$ cat src/rtl/condicionador_sensores.sv
// condicionador_sensores: synchronizes, debounces and validates five tank level
// probes (0 = wet, 1 = dry), then publishes a conditioned vector, a level code,
// a fault flag and a one-cycle level-change pulse.
// Optional build macro: HOLD_ON_FAULT_EN freezes sensores_out/nivel at their
// last OK values while the fault FSM is in FALHA or SAIDA.
module condicionador_sensores #(
    parameter int unsigned DEB_CNT   = 1000,
    parameter int unsigned FAULT_CNT = 8
) (
    input  logic       clk,
    input  logic       rst_n,
    input  logic [4:0] sensores_raw,
    output logic [4:0] sensores_out,
    output logic [2:0] nivel,
    output logic       fault,
    output logic       changed
);

    localparam int unsigned N_SENS = 5;
    localparam int unsigned NIV_W  = 3;
    localparam int unsigned DEB_W  = 16;
    localparam int unsigned FLT_W  = 8;

    // Last count value before a change is accepted (reaching DEB_CNT / FAULT_CNT).
    localparam logic [DEB_W-1:0] DEB_LAST = DEB_W'(DEB_CNT - 1);
    localparam logic [FLT_W-1:0] FLT_LAST = FLT_W'(FAULT_CNT - 1);

    typedef enum logic [1:0] {
        ST_OK       = 2'd0,
        ST_SUSPEITO = 2'd1,
        ST_FALHA    = 2'd2,
        ST_SAIDA    = 2'd3
    } state_t;

    logic [N_SENS-1:0] sync_q1;
    logic [N_SENS-1:0] sync_q2;
    logic [N_SENS-1:0] deb;
    logic [N_SENS-1:0] wet;
    logic              deb_consistent;

    state_t            state_q;
    state_t            state_d;
    logic [FLT_W-1:0]  flt_cnt_q;
    logic [FLT_W-1:0]  flt_cnt_d;

    logic              update_en;
    logic [N_SENS-1:0] out_d;
    logic [NIV_W-1:0]  nivel_d;
    logic              fault_d;

    // Level code: index of the highest wet probe plus one, 0 when all dry.
    function automatic logic [NIV_W-1:0] level_of(input logic [N_SENS-1:0] v);
        logic [NIV_W-1:0] lvl;
        lvl = '0;
        for (int i = 0; i < N_SENS; i++) begin
            if (!v[i]) begin
                lvl = NIV_W'(i + 1);
            end
        end
        return lvl;
    endfunction

    // Two-flop synchronizer for the asynchronous probe inputs.
    always_ff @(posedge clk or negedge rst_n) begin
        if (!rst_n) begin
            sync_q1 <= '1;
            sync_q2 <= '1;
        end else begin
            sync_q1 <= sensores_raw;
            sync_q2 <= sync_q1;
        end
    end

    // Independent per-bit debouncers; counter clears on agreement, accepts at DEB_CNT.
    for (genvar g = 0; g < N_SENS; g++) begin : g_deb
        logic [DEB_W-1:0] cnt;

        always_ff @(posedge clk or negedge rst_n) begin
            if (!rst_n) begin
                cnt    <= '0;
                deb[g] <= 1'b1;
            end else if (sync_q2[g] == deb[g]) begin
                cnt <= '0;
            end else if (cnt >= DEB_LAST) begin
                cnt    <= '0;
                deb[g] <= sync_q2[g];
            end else begin
                cnt <= cnt + DEB_W'(1);
            end
        end
    end

    // Wet probes must form a contiguous run from bit0: wet mask is 2^k - 1.
    assign wet            = ~deb;
    assign deb_consistent = ((wet & (wet + N_SENS'(1))) == '0);

    // FSM state and fault-persistence counter registers.
    always_ff @(posedge clk or negedge rst_n) begin
        if (!rst_n) begin
            state_q   <= ST_OK;
            flt_cnt_q <= '0;
        end else begin
            state_q   <= state_d;
            flt_cnt_q <= flt_cnt_d;
        end
    end

    // Next-state logic; counter includes the cycle that entered SUSPEITO/SAIDA.
    always_comb begin
        state_d   = state_q;
        flt_cnt_d = flt_cnt_q;
        case (state_q)
            ST_OK: begin
                if (!deb_consistent) begin
                    state_d   = ST_SUSPEITO;
                    flt_cnt_d = FLT_W'(1);
                end
            end
            ST_SUSPEITO: begin
                if (deb_consistent) begin
                    state_d   = ST_OK;
                    flt_cnt_d = '0;
                end else if (flt_cnt_q >= FLT_LAST) begin
                    state_d   = ST_FALHA;
                    flt_cnt_d = '0;
                end else begin
                    flt_cnt_d = flt_cnt_q + FLT_W'(1);
                end
            end
            ST_FALHA: begin
                if (deb_consistent) begin
                    state_d   = ST_SAIDA;
                    flt_cnt_d = FLT_W'(1);
                end
            end
            ST_SAIDA: begin
                if (!deb_consistent) begin
                    state_d   = ST_FALHA;
                    flt_cnt_d = '0;
                end else if (flt_cnt_q >= FLT_LAST) begin
                    state_d   = ST_OK;
                    flt_cnt_d = '0;
                end else begin
                    flt_cnt_d = flt_cnt_q + FLT_W'(1);
                end
            end
            default: begin
                state_d   = ST_OK;
                flt_cnt_d = '0;
            end
        endcase
    end

    // Output decode: OK tracks deb (only ever consistent there), SUSPEITO holds.
    always_comb begin
        update_en = 1'b0;
        fault_d   = 1'b0;
        case (state_d)
            ST_OK: begin
                update_en = 1'b1;
            end
            ST_FALHA, ST_SAIDA: begin
                fault_d = 1'b1;
`ifdef HOLD_ON_FAULT_EN
                update_en = 1'b0;
`else
                update_en = 1'b1;
`endif
            end
            default: begin
                update_en = 1'b0;
            end
        endcase
        out_d   = update_en ? deb : sensores_out;
        nivel_d = level_of(out_d);
    end

    // Registered outputs; changed flags the edge where nivel takes a new value.
    always_ff @(posedge clk or negedge rst_n) begin
        if (!rst_n) begin
            sensores_out <= '1;
            nivel        <= '0;
            fault        <= 1'b0;
            changed      <= 1'b0;
        end else begin
            sensores_out <= out_d;
            nivel        <= nivel_d;
            fault        <= fault_d;
            changed      <= (nivel_d != nivel);
        end
    end

endmodule

$ cat config.mk
export PLATFORM = ihp-sg13g2
export DESIGN_NAME = condicionador_sensores
export DESIGN_NICKNAME = d
export VERILOG_FILES = /design/src/rtl/condicionador_sensores.sv
export SDC_FILE = /design/constraint.sdc
export NUM_CORES = 1
export LEC_CHECK = 0
export ABC_AREA = 1
export BUFFER_PORTS_ARGS = -buffer_cell sg13g2_buf_2
export CAP_MARGIN = 10
export CORE_UTILIZATION = 31
export CTS_CLUSTER_SIZE = 5
export DETAILED_ROUTE_END_ITERATION = 16
export HOLD_SLACK_MARGIN = 0.03
export PLACE_DENSITY_LB_ADDON = 0.05
export SLEW_MARGIN = 15
export SYNTH_ARGS = -nofsm -noshare
export SYNTH_HDL_FRONTEND = slang
export SYNTH_SLANG_ARGS = --single-unit
$ cat constraint.sdc
create_clock -name clk -period 3.1 [get_ports clk]
set_input_delay 0.465 -clock clk [delete_from_list [all_inputs] [get_ports clk]]
set_output_delay 0.465 -clock clk [all_outputs]
set_load 0.02 [all_outputs]
$ cat ihp-sg13g2_excerpts/config.mk
# From ihp-sg13g2/config.mk (excerpt)
# The design's config.mk overrides what is set with ?=.
export DONT_USE_CELLS += \
sg13g2_lgcp_1 \
sg13g2_sighold \
sg13g2_slgcp_1 \
sg13g2_dfrbp_2
export IO_PLACER_V ?= Metal2
export IO_PLACER_H ?= Metal3
export MIN_ROUTING_LAYER    ?= Metal2
export MAX_ROUTING_LAYER    ?= Metal5
$ cat ihp-sg13g2_excerpts/tech.lef
# From ihp-sg13g2/lef/sg13g2_tech.lef (excerpt)
LAYER Metal2
  TYPE ROUTING ;
  DIRECTION VERTICAL ;
  PITCH 0.48 ;
  WIDTH 0.20 ;
END Metal2
LAYER Metal3
  TYPE ROUTING ;
  DIRECTION HORIZONTAL ;
  PITCH 0.42 ;
  WIDTH 0.20 ;
END Metal3
LAYER Metal4
  TYPE ROUTING ;
  DIRECTION VERTICAL ;
  PITCH 0.48 ;
  WIDTH 0.20 ;
END Metal4
LAYER Metal5
  TYPE ROUTING ;
  DIRECTION HORIZONTAL ;
  PITCH 0.42 ;
  WIDTH 0.20 ;
END Metal5
# From ihp-sg13g2/lef/sg13g2_stdcell.lef (excerpt)
SITE CoreSite
  CLASS CORE ;
  SIZE 0.48 BY 3.78 ;
END CoreSite
$ cat ihp-sg13g2_excerpts/setRC.tcl
# From ihp-sg13g2/setRC.tcl (excerpt)
# kohm/um and pF/um, for estimates until the routed wires are extracted.
set_layer_rc -layer Metal2 -resistance 2.53519E-03 -capacitance 1.69121E-04
set_layer_rc -layer Metal3 -resistance 1.54329E-03 -capacitance 1.82832E-04
set_layer_rc -layer Metal4 -resistance 6.31424E-04 -capacitance 1.66454E-04
set_layer_rc -layer Metal5 -resistance 6.84051E-04 -capacitance 8.57431E-05
set_wire_rc -signal -resistance 2.07259E-03 -capacitance 1.73072E-04
set_wire_rc -clock -resistance 2.48603E-03 -capacitance 1.44812E-04
$ cat ihp-sg13g2_excerpts/cells.lib
/* Parts of the Liberty data used for synthesis and timing (excerpt, values as in the source).
   Cells: for some kinds of gate, the type with the most instances after synthesis of run 1. It also
   covers part of the worst setup path after synthesis of run 1. Delay tables are given for some
   arcs of that path. Everything else is left out. */
/* ihp-sg13g2/lib/sg13g2_stdcell_typ_1p20V_25C.lib */
library (sg13g2_stdcell_typ_1p20V_25C) {
  delay_model : table_lookup;
  capacitive_load_unit (1,pf);
  leakage_power_unit : "1pW";
  time_unit : "1ns";
  voltage_unit : "1V";
  nom_temperature : 25;
  nom_voltage : 1.2;
  operating_conditions (sg13g2_stdcell_typ_1p20V_25C) {
    process : 1;
    temperature : 25;
    voltage : 1.2;
  }
  lu_table_template (TIMING_DELAY_7x7ds1) {
    variable_1 : input_net_transition;
    variable_2 : total_output_net_capacitance;
  }
  cell (sg13g2_a21oi_1) {
    area : 9.072;
    cell_leakage_power : 114.477;
    pin (Y) {
      direction : "output";
      function : "!((A1*A2)+B1)";
    }
    pin (A1) {
      direction : "input";
      capacitance : 0.00301392;
      rise_capacitance : 0.00298592;
      fall_capacitance : 0.00304192;
    }
    pin (A2) {
      direction : "input";
      capacitance : 0.00304949;
      rise_capacitance : 0.00309582;
      fall_capacitance : 0.00300316;
    }
    pin (B1) {
      direction : "input";
      capacitance : 0.00287829;
      rise_capacitance : 0.0029488;
      fall_capacitance : 0.00280779;
    }
  }
  cell (sg13g2_dfrbpq_1) {
    area : 48.9888;
    cell_leakage_power : 510.516;
    pin (Q) {
      direction : "output";
      function : "IQ";
    }
    pin (CLK) {
      direction : "input";
      capacitance : 0.00276968;
      rise_capacitance : 0.00296935;
      fall_capacitance : 0.00253673;
    }
    pin (D) {
      direction : "input";
      capacitance : 0.00141962;
      rise_capacitance : 0.00140953;
      fall_capacitance : 0.00142972;
    }
    pin (RESET_B) {
      direction : "input";
      capacitance : 0.00508666;
      rise_capacitance : 0.00509659;
      fall_capacitance : 0.00507838;
    }
    ff (IQ,IQN) {
      clear : "RESET_B'";
      clocked_on : "CLK";
      next_state : "D";
    }
  }
  cell (sg13g2_inv_1) {
    area : 5.4432;
    cell_leakage_power : 63.0032;
    pin (Y) {
      direction : "output";
      function : "!(A)";
    }
    pin (A) {
      direction : "input";
      capacitance : 0.00286745;
      rise_capacitance : 0.0029192;
      fall_capacitance : 0.00281571;
    }
  }
  cell (sg13g2_inv_8) {
    area : 18.144;
    pin (Y) {
      direction : "output";
      function : "!(A)";
      timing () {
        related_pin : "A";
        timing_sense : negative_unate;
        timing_type : combinational;
        cell_fall (TIMING_DELAY_7x7ds1) {
          index_1 ("0.0186, 0.0966, 0.174, 0.3294, 0.6408, 1.263, 2.5074");
          index_2 ("0.001, 0.1872, 0.312, 0.5184, 0.864, 1.44, 2.4");
          values ( \
            "0.0159371, 0.0723144, 0.107146, 0.164706, 0.26106, 0.421597, 0.689141", \
            "0.0310848, 0.117886, 0.155919, 0.214725, 0.311194, 0.471667, 0.73927", \
            "0.0387197, 0.151832, 0.196554, 0.260868, 0.359994, 0.520693, 0.788143", \
            "0.0482215, 0.202612, 0.260273, 0.338249, 0.449549, 0.617043, 0.885419", \
            "0.0610033, 0.277622, 0.355669, 0.458757, 0.597622, 0.791836, 1.07819", \
            "0.0778976, 0.381385, 0.493128, 0.634615, 0.822966, 1.07065, 1.41234", \
            "0.0993741, 0.516814, 0.678424, 0.88408, 1.14375, 1.48657, 1.93235" \
          );
        }
      }
    }
    pin (A) {
      direction : "input";
      capacitance : 0.0224507;
      rise_capacitance : 0.0228521;
      fall_capacitance : 0.0220493;
    }
  }
  cell (sg13g2_nand2_1) {
    area : 7.2576;
    cell_leakage_power : 81.2456;
    pin (Y) {
      direction : "output";
      function : "!(A*B)";
    }
    pin (A) {
      direction : "input";
      capacitance : 0.00288593;
      rise_capacitance : 0.00292764;
      fall_capacitance : 0.00284422;
    }
    pin (B) {
      direction : "input";
      capacitance : 0.00297812;
      rise_capacitance : 0.00309603;
      fall_capacitance : 0.0028602;
    }
  }
  cell (sg13g2_nor2_1) {
    area : 7.2576;
    cell_leakage_power : 82.9235;
    pin (Y) {
      direction : "output";
      function : "!(A+B)";
    }
    pin (A) {
      direction : "input";
      capacitance : 0.00304068;
      rise_capacitance : 0.00301218;
      fall_capacitance : 0.00306918;
    }
    pin (B) {
      direction : "input";
      capacitance : 0.00291906;
      rise_capacitance : 0.00299277;
      fall_capacitance : 0.00284534;
    }
  }
  cell (sg13g2_nor3_2) {
    area : 16.3296;
    pin (Y) {
      direction : "output";
      function : "!(A+B+C)";
      timing () {
        related_pin : "A";
        timing_sense : negative_unate;
        timing_type : combinational;
        cell_rise (TIMING_DELAY_7x7ds1) {
          index_1 ("0.0186, 0.0966, 0.174, 0.3294, 0.6408, 1.263, 2.5074");
          index_2 ("0.001, 0.0468, 0.078, 0.1296, 0.216, 0.36, 0.6");
          values ( \
            "0.0698204, 0.274513, 0.411829, 0.638429, 1.01783, 1.65016, 2.70379", \
            "0.0948904, 0.301871, 0.439684, 0.66699, 1.04692, 1.67923, 2.73304", \
            "0.109775, 0.323608, 0.461461, 0.688967, 1.06903, 1.70201, 2.75691", \
            "0.128533, 0.362803, 0.502901, 0.731004, 1.11134, 1.74478, 2.79978", \
            "0.149125, 0.428172, 0.57874, 0.814054, 1.19694, 1.83053, 2.88534", \
            "0.168562, 0.527175, 0.698296, 0.957682, 1.35908, 2.00138, 3.05584", \
            "0.199321, 0.666973, 0.881741, 1.18385, 1.63132, 2.31513, 3.39595" \
          );
        }
      }
    }
    pin (A) {
      direction : "input";
      capacitance : 0.00575969;
      rise_capacitance : 0.00569391;
      fall_capacitance : 0.00582547;
    }
    pin (B) {
      direction : "input";
      capacitance : 0.0057518;
      rise_capacitance : 0.00575015;
      fall_capacitance : 0.00575344;
    }
    pin (C) {
      direction : "input";
      capacitance : 0.00557185;
      rise_capacitance : 0.00574315;
      fall_capacitance : 0.00540054;
    }
  }
}
Cells and area after synthesis of run 1, for the excerpt's cell types.
Instances and area: dfrbpq_1 (number 79, area of all instances 3870.1 sq um); nor2_1 (number 58, area of all instances 420.9 sq um); inv_1 (number 58, area of all instances 315.7 sq um); nand2_1 (number 55, area of all instances 399.2 sq um); a21oi_1 (number 10, area of all instances 90.7 sq um); inv_8 (number 1, area of all instances 18.1 sq um); nor3_2 (number 1, area of all instances 16.3 sq um); types not in the excerpt (16) (number 97, area of all instances 997.9 sq um); all cells (number 359, area of all instances 6129.0 sq um).

Worst setup path after synthesis of run 1, arc by arc. No wires, ideal clock.

Kind: register to register. Launch clock arrival: 0.0000 ns.

Arcs: dfrbpq_1 (timing arc CLK to Q, edges rise to rise, input transition 0.0000 ns, load 0.0290 pF, arc delay 0.2279 ns); inv_8 (timing arc A to Y, edges rise to fall, input transition 0.1254 ns, load 0.0091 pF, arc delay 0.0381 ns); nor3_2 (timing arc A to Y, edges fall to rise, input transition 0.0263 ns, load 0.0119 pF, arc delay 0.1212 ns); nor2b_2 (timing arc A to Y, edges rise to fall, input transition 0.1144 ns, load 0.0168 pF, arc delay 0.0723 ns); nand2_2 (timing arc A to Y, edges fall to rise, input transition 0.0510 ns, load 0.0219 pF, arc delay 0.0629 ns); o21ai_1 (timing arc A2 to Y, edges rise to fall, input transition 0.0682 ns, load 0.0101 pF, arc delay 0.0955 ns); nor2_2 (timing arc A to Y, edges fall to rise, input transition 0.0843 ns, load 0.0139 pF, arc delay 0.1010 ns); nand3_1 (timing arc A to Y, edges rise to fall, input transition 0.0834 ns, load 0.0060 pF, arc delay 0.0976 ns); a21oi_2 (timing arc A2 to Y, edges fall to rise, input transition 0.0832 ns, load 0.0060 pF, arc delay 0.0889 ns); nand2_2 (timing arc B to Y, edges rise to fall, input transition 0.0572 ns, load 0.0014 pF, arc delay 0.0463 ns).

Arrival time: 0.9517 ns. Data required time: 2.9814 ns. Slack: 2.0297 ns.

==> results of run 1 <==
==> routing by layer <==
layer   routed length [microns]  up-vias  global-route usage (%)
Metal1                        -     1289                       -
Metal2                     4482      968                   9.573
Metal3                     4050       13                   7.362
Metal4                       46        0                       0
Metal5                        0        -                       0
==> per-stage QoR <==
step / instance area [sq um] / power (mW) / hold slack [ns] / setup WS [ns] / utilization (%)
after detailed placement: 6405 / 1.453 / 0.1848 / 1.692 / 33.58
after global routing: 7160 / 2.609 / 0.1990 / 1.686 / 37.54
final: 7160 / 2.532 / 0.1927 / 1.827 / 37.54
after global placement: 6405 / 1.453 / 0.1860 / 1.704 / 33.58
after floorplan: 6129 / 1.427 / 0.1836 / 2.030 / -
after CTS: 7160 / 2.561 / 0.1926 / 1.812 / 37.54
==> critical path, stage by stage (launching register included) <==
cell and delay, ns:
dfrbpq_1 0.25, nor2_2 0.06, nor2_1 0.08, nand2_2 0.13, nand2_2 0.11, nand2_1 0.08, o21ai_1 0.09, nor2_2 0.10
xnor2_1 0.12, a21oi_2 0.08, nand2_2 0.05
==> cells by family (layout without fill, tap and decap cells) <==
logic type	Yosys count	after routing	synth area share (%)
simple gates	186	186	25.25
flops	79	79	63.14
buf+inv	65	117	6.157
compound gates	19	19	2.901
xor+xnor	7	7	1.658
mux	3	3	0.8881
==> power by group through the flow <==
stage	Combinational [mW]	Clock [mW]	Sequential, mW
after floorplan	0.0141	0	1.41
after global placement	0.0389	0	1.41
after detailed placement	0.0393	0	1.41
after CTS	0.0392	1.12	1.40
after global routing	0.0443	1.16	1.40
final	0.0380	1.09	1.40
==> cell usage after synthesis (all sizes together) <==
cell type / instances / area share, %
a21oi: 11 / 1.7
and3: 2 / 0.41
dfrbpq: 79 / 63
inv: 65 / 6.2
mux2: 3 / 0.89
nand2: 61 / 7.6
nand2b: 1 / 0.15
nand3: 6 / 0.89
nand3b: 3 / 0.62
nand4: 4 / 0.71
nor2: 64 / 7.9
nor2b: 5 / 0.92
nor3: 40 / 6.0
o21ai: 8 / 1.2
xnor2: 2 / 0.47
xor2: 5 / 1.2
==> path summary, 6_finish.rpt <==
path,cells after the start,to,startpoint,slack [ns]
setup / recovery,10,changed,deb[3],1.83
setup reg to reg,10,changed,deb[3],1.83
hold / removal,0,sync_q2[3],sync_q1[3],0.19
min in group asynchronous,1,sync_q1[4],rst_n,0.39
max in group asynchronous,4,g_deb[2].cnt[7],rst_n,2.02
hold reg to reg,0,sync_q2[3],sync_q1[3],0.19
==> sequential cells by signal, summed over array words and instances, names as in the netlist <==
name,count
deb,5
g_deb.cnt,50
nivel,3
sync_q2,5
fault,1
flt_cnt_q,3
sensores_out,5
changed,1
state_q,1
sync_q1,5
==> cell type report <==
type                    count  area [sq um]  area share (%)
inverters                  65         377.4           5.271
repair buffers             34         275.8           3.852
multi-input cells         215          1882           26.28
flip-flops and latches     79          3870           54.05
clock buffers              17         749.3           10.47
clock inverters             1         5.443         0.07603
==> impl_metrics.ini, run 1 <==
[outcome]
status = finished, violations left
violations = fanout limit

[synth]
syn-num-nets = 366
ys_types = 23
ys_warn_count = 1
syn_inst = 359
synth.avg_cell_area_sq_um = 17.07
ys_seq_area_share_pct = 63.14
syn_area_sq_um = 6129
synth_seq_cells = 79

[cts]
postCtsHoldBufs = 0
cts_resized = 0
cts_sinks = 79
cts_root_buf = buf_8
clkTransAtPathRegs_ns = 0.03
postCtsSetupBuffers = 0
htreeDepth = 4
cts_buffers = 17
cts_buffer_depth = 2
cts_tree = built
clk_latency_ns = 0.29

[detailed_routing]
drc = 0
drt-total-wl_microns = 8579
wl_per_cell_microns = 20.87
dr.pass1.iters = 4
drt_iter0_markers = 52
vias = 2270
antenna_left = 0
vias_per_cell = 5.523

[worst_setup_path]
critPathKind = reg2reg
setup.worst_path.start_class = flip-flop
crit_arrival_ns = 1.45
endpoint_kind = flip-flop
crit_fanout = 7
required_ns = 3.27

[power]
clockPowerShare_pct = 43.1
p_int_mw = 2.179
p_switching_mw = 0.3521
vdd_drop_max_mv = 3.278
seqPwrFrac_pct = 55.4
power_density_nw_per_um2 = 353.7
p_leak_nw = 780.2
swShare_pct = 13.91
combPwrFrac_pct = 1.5

[die]
taps = 0
ioPinCount = 17
die-width_microns = 175.6
die_area_sq_um = 30840
initial_core_util_pct = 32.13
chipHeight_microns = 175.6
fp.coreArea_sq_um = 19070
rows = 36

[final_layout]
fill_cells = 1211
mostFrequentLayoutCells = 79 x dfrbpq_1, 59 x inv_1, 58 x nor2_1
layout_commonest_cell = dfrbpq_1
nets = 419
final_cell_count_no_fill = 411
antenna_cells = 0
drive_gt1_share_pct = 13.87
area.growth.synth_to_final_pct = 16.81

[placement]
place_congestion = 0.4526
dp_hpwl_microns = 6401
port_buffers = 16
placedCellCount = 393

[timing]
skew_ns = 0.002785
grt_setup_unrepaired = no
finalCriticalPeriod_ns = 1.273
finalSetupViolCount = 0
final_max_slew_viol_count = 0
timing.fmax_mhz = 785.6
final-hold-violation-count = 0
post-route-period-util_pct = 41.06
drv_fanout = 1
tightest_slew_ns = 0.2349
max-slew-margin-rel_pct = 90.63
tns_ns = 0

[global_routing]
grt_antenna_before_repair = 0
grt-ovfl-total = 0
grt_max_degree = 17
grt_pass1_wl_microns = 14460
gr-usage-all-layers_pct = 4.184
grt_pass1_vias = 2514

[hold_path]
hold_class = reg2reg

[flow_run]
drv_cap = 0
Power figures use the tool's default switching activity.
==> run 2: changes to the inputs <==
clock period = 1.1 ns   (was 3.1 ns; I/O delays follow)
==> run 2 against run 1 <==
Net effect: the flow finishes with violations (fanout limit, setup timing); clock-buffer cell count unchanged; core utilization rose by 4.3 points; first-iteration DRC count is 38% higher; design area grew 11%; clock power grew to 2.8 times the previous value; setup slack worse by 1.8 ns; maximum frequency grew 16%; sequential power rose to 2.8 times the previous value.
==> impl_metrics.ini, run 2 (synthesized netlist as in run 1, its figures left out) <==
[worst_setup_path]
critPathKind = reg2reg
setup.worst_path.start_class = flip-flop
endpoint_kind = flip-flop
crit_arrival_ns = 1.28
crit_fanout = 7
required_ns = 1.28

[cts]
cts_root_buf = buf_8
cts_buffers = 17
clk_latency_ns = 0.30
cts_tree = built
cts_sinks = 79
cts_buffer_depth = 2
clkTransAtPathRegs_ns = 0.03
htreeDepth = 4

[power]
p_leak_nw = 740.6
combPwrFrac_pct = 2.1
p_switching_mw = 1.000
clockPowerShare_pct = 42.8
power_density_nw_per_um2 = 900.9
vdd_drop_max_mv = 26.57
swShare_pct = 13.92
p_int_mw = 6.184
seqPwrFrac_pct = 55.1

[global_routing]
grt_antenna_before_repair = 0
grt-ovfl-total = 0
grt_pass1_vias = 2607
grt_pass1_wl_microns = 14590
grt_max_degree = 17
gr-usage-all-layers_pct = 4.129

[placement]
place_congestion = 0.4554
dp_slack_ns = -0.03183
dp_hpwl_microns = 6409
port_buffers = 16

[timing]
drv_fanout = 1
skew_ns = 0.01112
final_max_slew_viol_count = 0
finalSetupViolCount = 1
tns_ns = -0.0006245
max-slew-margin-rel_pct = 92.82
timing.fmax_mhz = 908.6
setup_slack_ns = -0.0006245
finalCriticalPeriod_ns = 1.101
grt_setup_unrepaired = yes
post-route-period-util_pct = 100.1
tightest_slew_ns = 0.1800
final-hold-violation-count = 0

[detailed_routing]
wl_per_cell_microns = 17.99
vias_per_cell = 5.202
antenna_left = 0
drt_iter0_markers = 72
drc = 0
drt-total-wl_microns = 8633
dr.pass1.iters = 4
vias = 2497

[final_layout]
drive_gt1_share_pct = 25.00
largest_reg_flops = 50
nets = 488
layout_commonest_cell = dfrbpq_1
mostFrequentLayoutCells = 73 x dfrbpq_1, 66 x buf_1, 53 x nor2_1
largest-register = g_deb.cnt
antenna_cells = 0
area.growth.synth_to_final_pct = 30.14

[die]
initial_core_util_pct = 32.13
rows = 36
ioPinCount = 17
taps = 0
fp.coreArea_sq_um = 19070
chipHeight_microns = 175.6
die-width_microns = 175.6
die_area_sq_um = 30840

[outcome]
violations = fanout limit, setup timing
status = finished, violations left

[hold_path]
hold_class = in2async

[flow_run]
drv_cap = 0
[run 2: repair_timing]
| action | CTS | global route |
|---|---|---|
| setup buffers | 1 | 10 |
| gates cloned | 0 | 0 |
| setup endpoints to repair | 2 | 39 |
| resized for setup | 2 | 50 |
| pin swaps | 4 | 11 |
| hold endpoints to repair | 5 | 0 |
| hold buffers | 5 | 0 |
[run 2: worst max-delay path, cell delays in order, from the launching register on]
cell      delay (ns)
dfrbpq_1        0.20
inv_2           0.04
nor2_2          0.04
nor2_1          0.04
nand2_2         0.05
nand2_2         0.10
nand2_1         0.06
o21ai_1         0.09
nor2_2          0.12
nand3_1         0.10
a21oi_2         0.09
nand2_2         0.05
[run 2: final timing paths]
path | from | slack [ns] | cells after the start | to
max | deb[1] | -0.0006 | 11 | changed
min | rst_n | 0.13 | 1 | g_deb[0].cnt[6]
max reg2reg | deb[1] | -0.0006 | 11 | changed
min reg2reg | sync_q1[1] | 0.19 | 0 | sync_q2[1]
max in group asynchronous | rst_n | 0.63 | 3 | g_deb[3].cnt[5]
min in group clk | sync_q1[1] | 0.19 | 0 | sync_q2[1]
[run 2: layout make-up]
cell class,count,area (sq um)
timing repair buffer,103,936.2
inverter,65,391.9
clock inverter,1,5.443
clock buffer,17,749.3
fill,1170,11100
sequential,79,3881
multi-input combinational,215,2012
[run 2: through the flow]
step | hold slack (ns) | total power [mW] | util (%) | area [sq um] | std cells
after floorplan | 0.1836 | 4.022 | - | 6129 | 359
after global placement | 0.1847 | 4.121 | 36.07 | 6880 | 446
after detailed placement | 0.1859 | 4.122 | 36.07 | 6880 | 446
after CTS | 0.1206 | 7.244 | 40.53 | 7729 | 470
after global routing | 0.1340 | 7.388 | 41.82 | 7976 | 480
final | 0.1305 | 7.185 | 41.82 | 7976 | 480
[run 2: layer usage]
| metal | up-vias | GRT usage, % | routed length, microns |
|---|---|---|---|
| Metal1 | 1436 | - | - |
| Metal5 | - | 0 | 0 |
| Metal4 | 0 | 0 | 86 |
| Metal3 | 11 | 6.608 | 3734 |
| Metal2 | 1050 | 10.31 | 4812 |
[run 2: power by group through the flow]
| stage | clock network (mW) | registers [mW] | logic (mW) |
|---|---|---|---|
| global route | 3.25 | 3.96 | 0.175 |
| floorplan | 0 | 3.98 | 0.0397 |
| global placement | 0 | 3.98 | 0.137 |
| CTS | 3.14 | 3.95 | 0.149 |
| detailed placement | 0 | 3.98 | 0.138 |
| finish | 3.07 | 3.96 | 0.154 |
==> run 3: changes to the inputs <==
clock period = 1.3 ns   (was 1.1 ns; I/O delays follow)
==> run 3 against run 2 <==
Net effect: the run ends with fanout limit unresolved; sequential cell count is the same; core utilization down 3.1 points; clock skew is 0.0025 ns lower; non-clock buffer count down 55; sequential power shrank 16%; critical path depth is 2 higher; register-to-register slack improved by 0.13 ns; design area fell by 7.4%; total power is 16% lower; clock-buffer cell count unchanged; first-iteration DRC count grew 42%; global-route usage fell by 0.11 points; highest routed layer unchanged.
==> impl_metrics.ini, run 3 (synthesized netlist as in run 1, its figures left out) <==
[final_layout]
antenna_cells = 0
nets = 433
area.growth.synth_to_final_pct = 20.49
largest_reg_flops = 50
layout_commonest_cell = dfrbpq_1
largest-register = g_deb.cnt
fill_cells = 1184
mostFrequentLayoutCells = 75 x dfrbpq_1, 58 x inv_1, 57 x nor2_1
drive_gt1_share_pct = 18.35

[worst_setup_path]
crit_arrival_ns = 1.35
required_ns = 1.48
endpoint_kind = flip-flop
r2r_cells = 13
crit_fanout = 7
setup.worst_path.start_class = flip-flop
critPathKind = reg2reg

[cts]
cts_root_buf = buf_8
cts_buffers = 17
cts_sinks = 79
clkTransAtPathRegs_ns = 0.03
cts_buffer_depth = 2
htreeDepth = 4
clk_latency_ns = 0.29
cts_tree = built

[power]
p_leak_nw = 774.2
power_density_nw_per_um2 = 819.6
vdd_drop_max_mv = 6.967

[timing]
finalSetupViolCount = 0
final-hold-violation-count = 0
setup_slack_ns = 0.1325
drv_fanout = 1
post-route-period-util_pct = 89.81
skew_ns = 0.008611
timing.fmax_mhz = 856.5
finalCriticalPeriod_ns = 1.168
final_max_slew_viol_count = 0
tns_ns = 0
max-slew-margin-rel_pct = 91.97
tightest_slew_ns = 0.2013

[detailed_routing]
wl_per_cell_microns = 19.78
drc = 0
drt-total-wl_microns = 8405
wl_metal4_microns = 58
drt_iter0_markers = 102
dr.pass1.iters = 6
vias_per_cell = 5.595
wl_metal2_microns = 4582
vias = 2378
wl_metal3_microns = 3763
antenna_left = 0

[placement]
dp_hpwl_microns = 6226
port_buffers = 16
place_congestion = 0.4517
dp_slack_ns = 0.05562

[die]
rows = 36
taps = 0
die-width_microns = 175.6
ioPinCount = 17
chipHeight_microns = 175.6
initial_core_util_pct = 32.13
fp.coreArea_sq_um = 19070
die_area_sq_um = 30840

[global_routing]
gr-usage-all-layers_pct = 4.020
grt_antenna_before_repair = 0
grt_max_degree = 17
grt_pass1_wl_microns = 14170
grt_pass1_vias = 2467
grt-ovfl-total = 0

[flow_run]
drv_cap = 0

[hold_path]
hold_class = in2async

[outcome]
violations = fanout limit
status = finished, violations left
==> run 3: final cells by class <==
type / instances / area (sq um) / area share (%)
Clock buffer: 17 / 749.3 / 10.15
Clock inverter: 1 / 5.443 / 0.07371
Inverter: 65 / 379.2 / 5.135
Multi-Input combinational cell: 215 / 1900 / 25.72
Sequential cell: 79 / 3877 / 52.51
Timing Repair Buffer: 48 / 473.6 / 6.413
==> run 3: report_power, final <==
group          internal, mW  switching, mW  total [mW]
logic                0.0433         0.0653       0.109
registers              3.33         0.0139        3.34
clock network          1.84          0.759        2.60
total                  5.21          0.838        6.05
==> run 3: critical path, cell delays in order (launching register included) <==
cell and delay (ns):
dfrbpq_2 0.20, nand2_2 0.08, nor3_2 0.15, nor2b_2 0.08
nand2_2 0.07, nand2_1 0.08, nand2_2 0.06, nand2_1 0.05
nand2_1 0.04, nand2_1 0.08, nand2_2 0.04, nand2_1 0.04
nand2_1 0.04, nand2_2 0.04
==> run 3: worst paths after layout <==
kind | slack (ns) | startpoint | endpoint
worst max-delay path | 0.13 | flt_cnt_q[1] | changed
worst min-delay path | 0.14 | rst_n | g_deb[0].cnt[7]
worst max register to register | 0.13 | flt_cnt_q[1] | changed
worst min register to register | 0.19 | sync_q1[4] | sync_q2[4]
max in group asynchronous | 0.75 | rst_n | deb[3]
min in group clk | 0.19 | sync_q1[4] | sync_q2[4]
==> run 3: through the flow <==
step | utilization (%) | cell area (sq um) | power, mW | hold WS [ns] | std cells
2_1_floorplan | - | 6129 | 3.403 | 0.1836 | 359
3_3_place_gp | 33.85 | 6456 | 3.473 | 0.1839 | 394
3_5_place_dp | 33.85 | 6456 | 3.474 | 0.1842 | 394
4_1_cts | 38.23 | 7292 | 6.110 | 0.1383 | 417
5_1_grt | 38.72 | 7385 | 6.222 | 0.1369 | 425
6_report | 38.72 | 7385 | 6.052 | 0.1422 | 425
==> run 3: metal layers <==
layer   global-route usage [%]  up-vias  share of wire, %
Metal1                       -     1326                 -
Metal4                       0        0              0.69
Metal3                   6.732       16                45
Metal5                       0        -                 0
Metal2                   9.647     1036                55
==> run 3: timing repair <==
action                     CTS  global route
hold buffers                 5             0
gates resized for setup      0            10
setup buffers                0             8
hold endpoints to repair     5             0
setup endpoints to repair    0            11
